$ cat config.mk
export PLATFORM = asap7
export DESIGN_NAME = jk_excitation_gen
export DESIGN_NICKNAME = d
export VERILOG_FILES = /design/src/rtl/jk_excitation_gen.sv
export SDC_FILE = /design/constraint.sdc
export NUM_CORES = 1
export LEC_CHECK = 0
export BUFFER_PORTS_ARGS = -buffer_cell BUFx2_ASAP7_75t_R
export CORE_AREA = 1 1 5.1 5.3
export CORNER = BC
export DETAILED_ROUTE_END_ITERATION = 10
export DIE_AREA = 0 0 6.1 6.3
export HOLD_SLACK_MARGIN = 15.0
export PLACE_DENSITY = 0.79
export SYNTH_ARGS = -nofsm -noshare
export SYNTH_HDL_FRONTEND = slang
export SYNTH_SLANG_ARGS = --single-unit
$ cat constraint.sdc
# times in ps, capacitances in fF
create_clock -name CLK -period 120 [get_ports CLK]
set_clock_uncertainty 5 [all_clocks]
set_input_delay 0 -clock CLK [delete_from_list [all_inputs] [get_ports CLK]]
set_output_delay 0 -clock CLK [all_outputs]
set_load 2 [all_outputs]
$ cat src/rtl/jk_excitation_gen.sv
// J/K excitation generator: turns a target word into a one-cycle J/K pulse for a JK flip-flop bank.
// Optional Q feedback verification with timeout/ERR is enabled by defining JKGEN_VERIFY_EN.
module jk_excitation_gen #(
  parameter int WIDTH    = 4,
  parameter int ENC_MODE = 0,
  parameter int TIMEOUT  = 3
) (
  input  logic             CLK,
  input  logic             nRST,
  input  logic [WIDTH-1:0] TGT,
  input  logic             TGT_VALID,
  output logic             TGT_READY,
  input  logic [WIDTH-1:0] Q_FB,
  output logic [WIDTH-1:0] J,
  output logic [WIDTH-1:0] K,
  output logic             DONE,
  output logic             ERR,
  input  logic             CLR_ERR
);

  if (TIMEOUT < 1) begin : g_timeout_invalid
    $error("TIMEOUT must be at least 1");
  end

  typedef enum logic [1:0] {IDLE, DRIVE, SETTLE, ERROR} state_t;

  state_t           state;
  logic [WIDTH-1:0] j_calc;
  logic [WIDTH-1:0] k_calc;
  logic             accept;

  // Bits already at target get J=K=0 in both encodings.
  always_comb begin
    if (ENC_MODE == 1) begin
      j_calc = TGT ^ Q_FB;
      k_calc = TGT ^ Q_FB;
    end else begin
      j_calc = TGT & ~Q_FB;
      k_calc = ~TGT & Q_FB;
    end
  end

  assign TGT_READY = (state == IDLE);
  assign accept    = TGT_VALID && TGT_READY;

`ifdef JKGEN_VERIFY_EN
  localparam int CNT_W = $clog2(TIMEOUT + 1);

  logic [CNT_W-1:0] cnt;
  logic [WIDTH-1:0] tgt_r;

  always_ff @(posedge CLK or negedge nRST) begin
    if (!nRST) begin
      state <= IDLE;
      J     <= '0;
      K     <= '0;
      DONE  <= 1'b0;
      ERR   <= 1'b0;
      cnt   <= '0;
      tgt_r <= '0;
    end else begin
      DONE <= 1'b0;
      J    <= '0;
      K    <= '0;
      case (state)
        IDLE: begin
          if (accept) begin
            tgt_r <= TGT;
            if (TGT == Q_FB) begin
              DONE <= 1'b1;
            end else begin
              J     <= j_calc;
              K     <= k_calc;
              state <= DRIVE;
            end
          end
        end
        DRIVE: begin
          cnt   <= '0;
          state <= SETTLE;
        end
        SETTLE: begin
          if (Q_FB == tgt_r) begin
            DONE  <= 1'b1;
            state <= IDLE;
          end else if (cnt == CNT_W'(TIMEOUT - 1)) begin
            ERR   <= 1'b1;
            state <= ERROR;
          end else begin
            cnt <= cnt + CNT_W'(1);
          end
        end
        ERROR: begin
          if (CLR_ERR) begin
            ERR   <= 1'b0;
            state <= IDLE;
          end
        end
        default: state <= IDLE;
      endcase
    end
  end
`else
  logic unused_clr_err;
  assign unused_clr_err = CLR_ERR;
  assign ERR            = 1'b0;

  // Without verification the block only drives: DRIVE returns straight to IDLE.
  always_ff @(posedge CLK or negedge nRST) begin
    if (!nRST) begin
      state <= IDLE;
      J     <= '0;
      K     <= '0;
      DONE  <= 1'b0;
    end else begin
      DONE <= 1'b0;
      J    <= '0;
      K    <= '0;
      case (state)
        IDLE: begin
          if (accept) begin
            if (TGT == Q_FB) begin
              DONE <= 1'b1;
            end else begin
              J     <= j_calc;
              K     <= k_calc;
              state <= DRIVE;
            end
          end
        end
        DRIVE: begin
          DONE  <= 1'b1;
          state <= IDLE;
        end
        default: state <= IDLE;
      endcase
    end
  end
`endif

endmodule

==> flow_summary.yaml, run 1 <==
detailed_routing:
  wl_microns: 162
  firstDrtPassIters: 2
  drc: 0
  ant_nets: 0
  wire_per_inst_microns: 1.09
  viasPerCell: 4.53
  num_vias: 671
  drtIter0Drc: 10
min_path:
  min_to: "J[0]"
  min_path_type: "primary input to register"
  whs_path_depth: 5
  min_from: "TGT[0]"
critical_path:
  cp_data_arrival_time_ps: 127
  critPathCaptureType: "register"
  r2r-start: "state[0]"
  cp_max_fo: 8
  start_kind: "register"
  r2r_slack_ps: 3
  rr_worst_depth: 2
  criticalPathCategory: "register to register"
  worstPathRequired_ps: 131
  worstReg2RegEnd: "K[3]"
synth:
  yosysWarnings: 1
  synth_ff_type: "DFFASRHQNx1"
  syn_area_per_cell_sq_um: 0.141
  yosysUniqueCellTypes: 15
  ys_async_sr_fraction: 1.00
  synth_seq_cells: 10
  synth_cells: 49
  ys_seq_area_frac: 0.547
  netlist_area_sq_um: 6.93
floorplanning:
  die-width_microns: 6.10
  pin_count: 23
  initial_core_util: 0.422
  core_sq_um: 16.4
  dieArea_sq_um: 38.4
  num_rows: 15
  die_h_microns: 6.30
sta:
  fmax_mhz: 8570
  worstMarginPinSlew_ps: 34.5
  holdWs_ps: 15.8
  fin_crit_sh: 0.972
  rsz0062_at_grt: "false"
  finalCriticalPeriod_ps: 117
  slew_headroom: 0.892
  hold_viol: 0
  maxSlewViolCount: 0
  setup_viol: 0
  tns_ps: 0
finish:
  final_common_cell: "BUFx2"
  nFillCells: 79
  final_cell_mix: "BUFx2 (61), INVx1 (18), DFFASRHQNx1 (10), TIEHIx1 (10), AND4x1 (7)"
  seq_area_sq_um: 3.79
  drive_gt1_frac: 0.576
  areaGrowthSynthToFinish_pct: 84.0
  nNetsFinal: 131
  multi_input_area_sq_um: 2.04
  num_antenna_cells: 0
power_and_ir_drop:
  internal_power_w: 0.000205
  switching_share: 0.291
  leakage_nw: 5.69
  pwr-share-comb: 0.293
  power_switching_w: 0.0000841
  pwr-share-clk: 0.392
  p_seq_frac: 0.315
  p_per_area_nw_per_um2: 22700
  ir_worst_vdd_v: 0.00990
global_routing:
  grt_pass1_wl_microns: 283
  grtUsageTotal: 0.0607
  globalRoute.totalOverflow: 0
  grt_pass1_vias: 712
  grt_max_degree: 11
clock_tree:
  cts_tree: "built"
  cts_buffer_depth: 2
  clock_sinks: 10
  path_clk_slew_ps: 14
  htree_levels: 1
  cts-root-buf: "BUFx2"
  cts_buffers: 3
  cts.repair.resized: 0
  clk_latency_ps: 29
outcome:
  status: "complete, no violations"
placed_design:
  hpwl_microns: 92.4
  port_buffers: 20
  gp_congestion: 0.457
job:
  max-cap-violations: 0
-- worst max-delay path, cell delays in order, from the launching register on --
cell and delay [ps]:
DFFASRHQNx1 52, BUFx6f 20, AND4x2 25
-- state kept, by name, summed over array words and instances (netlist names) --
| signal | flops |
|---|---|
| state | 1 |
| J | 4 |
| K | 4 |
| DONE | 1 |
-- cell type report --
cell class / instances / area share
inverter: 18 / 0.0618
tap: 30 / 0.0686
clock buffer: 4 / 0.0309
multi-input combinational: 16 / 0.160
tie: 11 / 0.0378
timing repair buffer: 59 / 0.343
sequential: 10 / 0.297
-- cell families (layout without fill, tap and decap cells) --
logic type | Yosys count | in the layout | share of synthesized area
flops | 10 | 10 | 0.547
simple gates | 11 | 11 | 0.166
other cells | 2 | 11 | 0.0126
xor+xnor | 1 | 1 | 0.0232
buf+inv | 21 | 81 | 0.145
compound gates | 4 | 4 | 0.105
-- cells in the mapped netlist, types with 3 or more instances --
cell / number / area (sq um)
INVx1: 18 / 0.787
DFFASRHQNx1: 10 / 3.79
AND4x1: 7 / 0.714
BUFx2: 3 / 0.219
-- per-layer routing --
metal	share of wire	track usage	wire, microns
M2	0.32	0.105	52
M5	0.074	0.0446	12
M6	0	0	0
M4	0.086	0.0275	14
M3	0.51	0.121	83
M7	0	0	0
-- power groups by stage --
stage	Sequential, W	Combinational (W)	Clock (W)
after detailed placement	0.0000946	0.0000502	0
after floorplan	0.0000920	0.0000330	0
final	0.0000908	0.0000845	0.000113
after CTS	0.0000907	0.0000829	0.000113
after global routing	0.0000911	0.0000886	0.000117
after global placement	0.0000944	0.0000496	0
-- worst max-delay path by stage --
stage	slack, ps	to	startpoint	cells after the start
final	3	K[3]	state[0]	2
after global routing	0.6	K[3]	state[0]	2
after CTS	5	K[3]	state[0]	2
after detailed placement	3	DONE	state[0]	2
after global placement	5	DONE	state[0]	2
after floorplan	2	DONE	state[0]	3
-- repair_timing --
item | in CTS | in global routing
setup endpoints to repair | 1 | 0
setup buffers | 1 | 0
hold buffers | 38 | 0
endpoints found under the hold margin | 20 | 0
-- stage by stage --
| step | setup WS [ps] | area, sq um | std cells | util | power [W] |
|---|---|---|---|---|---|
| floorplan | 2.40 | 7.32 | 58 | - | 0.000125 |
| global placement | 5.08 | 9.43 | 105 | 0.575 | 0.000144 |
| detailed placement | 3.38 | 9.43 | 105 | 0.575 | 0.000145 |
| CTS | 5.09 | 12.7 | 148 | 0.777 | 0.000286 |
| global route | 0.629 | 12.7 | 148 | 0.777 | 0.000297 |
| finish | 3.33 | 12.7 | 148 | 0.777 | 0.000289 |
No activity file was read; power rests on OpenSTA's default activity.
==> run 2: changes to the inputs <==
--- a/config.mk
+++ b/config.mk
@@ -5,13 +5,15 @@
 export SDC_FILE = /design/constraint.sdc
 export NUM_CORES = 1
 export LEC_CHECK = 0
+export ABC_CLOCK_PERIOD_IN_PS = 120
 export BUFFER_PORTS_ARGS = -buffer_cell BUFx2_ASAP7_75t_R
 export CORE_AREA = 1 1 5.1 5.3
 export CORNER = BC
 export DETAILED_ROUTE_END_ITERATION = 10
 export DIE_AREA = 0 0 6.1 6.3
 export HOLD_SLACK_MARGIN = 15.0
-export PLACE_DENSITY = 0.79
+export PLACE_DENSITY_LB_ADDON = 0.05
 export SYNTH_ARGS = -nofsm -noshare
 export SYNTH_HDL_FRONTEND = slang
 export SYNTH_SLANG_ARGS = --single-unit
+export TNS_END_PERCENT = 1
==> run 2 against run 1 <==
Effect of this change:
- first-iteration DRC count shrank 10%
- critical path depth grew 1
- clock-buffer cell count shrank 1
- final area shrank 1.3%
- sequential share of layout area grew 0.38 points
==> flow_summary.yaml, run 2 (synthesis results as in run 1) <==
min_path:
  whs_path_depth: 5
  min_from: "Q_FB[2]"
  min_to: "K[2]"
  min_path_type: "primary input to register"
floorplanning:
  initial_core_util: 0.422
  die_h_microns: 6.30
  dieArea_sq_um: 38.4
  pin_count: 23
  num_rows: 15
  die-width_microns: 6.10
  core_sq_um: 16.4
finish:
  areaGrowthSynthToFinish_pct: 81.7
  nNetsFinal: 132
  final_common_cell: "BUFx2"
  postLayoutCellArea_sq_um: 12.6
  final_cell_mix: "BUFx2 (62), INVx1 (18), DFFASRHQNx1 (10), TIEHIx1 (10), AND4x1 (7)"
  nFillCells: 77
  num_antenna_cells: 0
  reg_top3: "J (4), K (4)"
  drive_gt1_frac: 0.576
critical_path:
  r2r-start: "state[0]"
  slowest_stage: "DFFASRHQNx1"
  start_kind: "register"
  criticalPathCategory: "register to register"
  critPathCaptureType: "register"
  cp_max_fo: 11
  cp_data_arrival_time_ps: 128
  worstPathRequired_ps: 130
  worstReg2RegEnd: "K[1]"
  r2r_slack_ps: 2
  rr_worst_depth: 3
  path_cells: "BUFx3 > AND4x1 > BUFx2"
  cp_slowest_stage_delay_ps: 40
power_and_ir_drop:
  leakage_nw: 5.59
  ir_worst_vdd_v: 0.00537
  p_per_area_nw_per_um2: 19600
detailed_routing:
  num_vias: 668
  wire_per_inst_microns: 1.09
  drc: 0
  firstDrtPassIters: 4
  ant_nets: 0
  wl_microns: 161
  drtIter0Drc: 9
  viasPerCell: 4.51
placed_design:
  post_dp_cell_area_sq_um: 9.52
  hpwl_microns: 97.2
  port_buffers: 20
  post-place-ws_ps: 15.3
  gp_congestion: 0.506
sta:
  hold_viol: 0
  maxSlewViolCount: 0
  setup_viol: 0
  slew_headroom: 0.898
  rsz0062_at_grt: "false"
  tns_ps: 0
  finalCriticalPeriod_ps: 118
  timing.final.ws_setup_ps: 1.82
  worstMarginPinSlew_ps: 32.5
  fin_crit_sh: 0.985
  fmax_mhz: 8460
clock_tree:
  cts_tree: "built"
  cts_buffer_depth: 2
  clk_latency_ps: 28
  cts_buffers: 3
  cts-root-buf: "BUFx2"
  clock_sinks: 10
  cts.repair.resized: 0
  cts_setup_buffers: 0
  path_clk_slew_ps: 13
  htree_levels: 1
  hold_buffers: 39
global_routing:
  globalRoute.totalOverflow: 0
  grt_pass1_vias: 680
  grt_max_degree: 12
  grtUsageTotal: 0.0573
  grt_pass1_wl_microns: 269
job:
  max-cap-violations: 0
outcome:
  status: "complete, no violations"
## run 2: cell types whose count changed in the layout (fill, tap and decap cells not counted)
cell    previous run  this run
BUFx6f             1         0
BUFx3              0         1
BUFx2             61        62
BUFx8              1         0
## run 2: critical path, delay by kind of cell, from the launching register on
kind / cells / cell delay [ps]
buffers and inverters: 2 / 35
AND/OR/NAND/NOR: 1 / 23
flip-flops: 1 / 40
## run 2: where the power goes
part           internal [W]  leakage, nW   total, W  switching [W]
sequential        0.0000877         1.05  0.0000895     0.00000181
combinational     0.0000446         4.41  0.0000837      0.0000391
clock             0.0000337        0.130  0.0000737      0.0000400
total              0.000166         5.59   0.000247      0.0000809
## run 2: metal layers
metal | wire, microns | track usage | vias to the layer above
M7 | 0 | 0 | -
M6 | 0 | 0 | 0
M5 | 14 | 0.0337 | 0
M4 | 21 | 0.0390 | 15
M3 | 87 | 0.120 | 42
M2 | 38 | 0.0885 | 334
M1 | - | - | 277
## run 2: worst max-delay path by stage
| stage | slack (ps) | from | cells after the start | end |
|---|---|---|---|---|
| floorplan | 2 | state[0] | 3 | DONE |
| global placement | 16 | state[0] | 3 | DONE |
| detailed placement | 15 | state[0] | 3 | DONE |
| CTS | 3 | state[0] | 3 | J[0] |
| global route | 1 | state[0] | 3 | J[2] |
| finish | 2 | state[0] | 3 | K[1] |
## run 2: through the flow
step                      utilization  total power, W  cells  hold slack [ps]
after global routing            0.767        0.000255    148             15.8
after detailed placement        0.580        0.000147    106           -0.193
after CTS                       0.767        0.000245    148             15.5
after floorplan                     -        0.000125     58            -21.9
after global placement          0.580        0.000146    106           -0.131
final                           0.767        0.000247    148             16.5
## run 2: cell type report
class / instances / area [sq um] / area share
inverter: 18 / 0.787 / 0.0626
timing repair buffer: 60 / 4.39 / 0.349
clock buffer: 3 / 0.219 / 0.0174
multi-input combinational: 16 / 2.04 / 0.162
sequential: 10 / 3.79 / 0.301
tie: 11 / 0.481 / 0.0382
tap: 30 / 0.875 / 0.0695
==> run 3: changes to the inputs <==
==> constraint.sdc (replaced) <==
# times in ps, capacitances in fF
create_clock -name CLK -period 120 [get_ports CLK]
set_clock_uncertainty 5 [all_clocks]
set_input_delay 0 -clock CLK [delete_from_list [all_inputs] [get_ports CLK]]
set_output_delay 0 -clock CLK [all_outputs]
set_load 10 [all_outputs]
==> run 3 against run 2 <==
Effect of this change:
- non-clock buffer count is 3 higher
- via count rose by 1.6%
- final cell count increased by 2.7%
- worst setup slack got worse by 0.92 ps
- critical path depth rose by 1
- die area unchanged
==> flow_summary.yaml, run 3 (synthesis results as in run 1) <==
global_routing:
  grtUsageTotal: 0.0595
  globalRoute.totalOverflow: 0
  grt_pass1_wl_microns: 273
  grt_max_degree: 11
  grt_pass1_vias: 733
critical_path:
  start_kind: "register"
  r2r-start: "state[0]"
  r2r_slack_ps: 0.9
  worstReg2RegEnd: "DONE"
  worstPathRequired_ps: 133
  rr_worst_depth: 4
  cp_max_fo: 8
  cp_data_arrival_time_ps: 132
  criticalPathCategory: "register to register"
  critPathCaptureType: "register"
placed_design:
  port_buffers: 20
  gp_congestion: 0.493
  hpwl_microns: 90.8
  dp.cells: 106
min_path:
  whs_path_depth: 5
  min_from: "Q_FB[3]"
  min_path_type: "primary input to register"
  min_to: "K[3]"
floorplanning:
  pin_count: 23
  core_sq_um: 16.4
  dieArea_sq_um: 38.4
  die-width_microns: 6.10
  initial_core_util: 0.422
  die_h_microns: 6.30
  num_rows: 15
detailed_routing:
  drc: 0
  wl_microns: 161
  firstDrtPassIters: 3
  num_vias: 679
  wire_per_inst_microns: 1.06
  drtIter0Drc: 10
  ant_nets: 0
  viasPerCell: 4.47
power_and_ir_drop:
  p_per_area_nw_per_um2: 24200
  power_w: 0.000323
  leakage_nw: 6.46
  ir_worst_vdd_v: 0.00615
sta:
  hold_viol: 0
  fmax_mhz: 8400
  worstMarginPinSlew_ps: 35.0
  tns_ps: 0
  rsz0062_at_grt: "true"
  setup_viol: 0
  maxSlewViolCount: 0
  holdWs_ps: 16.8
  finalCriticalPeriod_ps: 119
  fin_crit_sh: 0.993
  slew_headroom: 0.891
clock_tree:
  cts_tree: "built"
  clk_latency_ps: 29
  cts-root-buf: "BUFx2"
  cts_buffers: 3
  path_clk_slew_ps: 15
  cts_buffer_depth: 2
  htree_levels: 1
  clock_sinks: 10
finish:
  nFillCells: 69
  seq_area_sq_um: 3.79
  nNetsFinal: 135
  reg_top3: "J (4), K (4)"
  drive_gt1_frac: 0.598
  areaGrowthSynthToFinish_pct: 93.0
  multi_input_area_sq_um: 2.04
  utilization: 0.815
  final_cell_mix: "BUFx2 (60), INVx1 (17), DFFASRHQNx1 (10), TIEHIx1 (10), AND4x1 (7)"
  num_antenna_cells: 0
  final_cells: 152
  final_common_cell: "BUFx2"
job:
  max-cap-violations: 0
outcome:
  status: "complete, no violations"
[run 3: cell count changes in the layout (fill, tap and decap cells not counted), sizes merged]
cell / delta
BUF: +4
[run 3: critical path, stage by stage, from the launching register on]
cell and delay (ps):
DFFASRHQNx1 47, BUFx6f 20, BUFx6f 14, INVx3 4
AO31x2 16
[run 3: worst max path at each step]
stage                  start         to  slack, ps  depth (start not counted)
global route        state[0]  TGT_READY         -1                          2
global placement    state[0]       K[3]         12                          2
CTS                 state[0]  TGT_READY          2                          2
finish              state[0]       DONE        0.9                          4
floorplan           state[0]       K[3]        -24                          2
detailed placement  state[0]       K[3]         11                          2
[run 3: per-stage QoR]
step / cell area [sq um] / setup WS (ps)
after floorplan: 7.35 / -23.9
after global placement: 9.59 / 11.5
after detailed placement: 9.59 / 10.5
after CTS: 13.2 / 1.96
after global routing: 13.4 / -1.38
final: 13.4 / 0.897
[run 3: power breakdown]
part | leakage [nW] | switching [W] | total, W | internal, W
sequential | 1.05 | 0.00000239 | 0.0000899 | 0.0000875
clock | 0.283 | 0.0000453 | 0.000116 | 0.0000707
combinational | 5.13 | 0.0000620 | 0.000117 | 0.0000552
[run 3: routing by layer]
metal / global-route usage / vias up / wire, microns
M3: 0.114 / 45 / 74
M4: 0.0401 / 18 / 24
M7: 0 / - / 0
M6: 0 / 0 / 0
M1: - / 284 / -
M2: 0.0837 / 332 / 45
M5: 0.0577 / 0 / 16
[run 3: repair_timing]
item | CTS | global route
hold endpoints to repair | 20 | 0
resized for setup | 3 | 4
setup buffers | 2 | 0
setup endpoints to repair | 1 | 1
hold buffers | 40 | 0
[run 3: area by class of cell]
cell class / count / area share
repair buffers: 63 / 0.372
flip-flops and latches: 10 / 0.284
multi-input cells: 16 / 0.153
well taps: 30 / 0.0654
inverters: 18 / 0.0611
tie cells: 11 / 0.0360
clock buffers: 4 / 0.0294
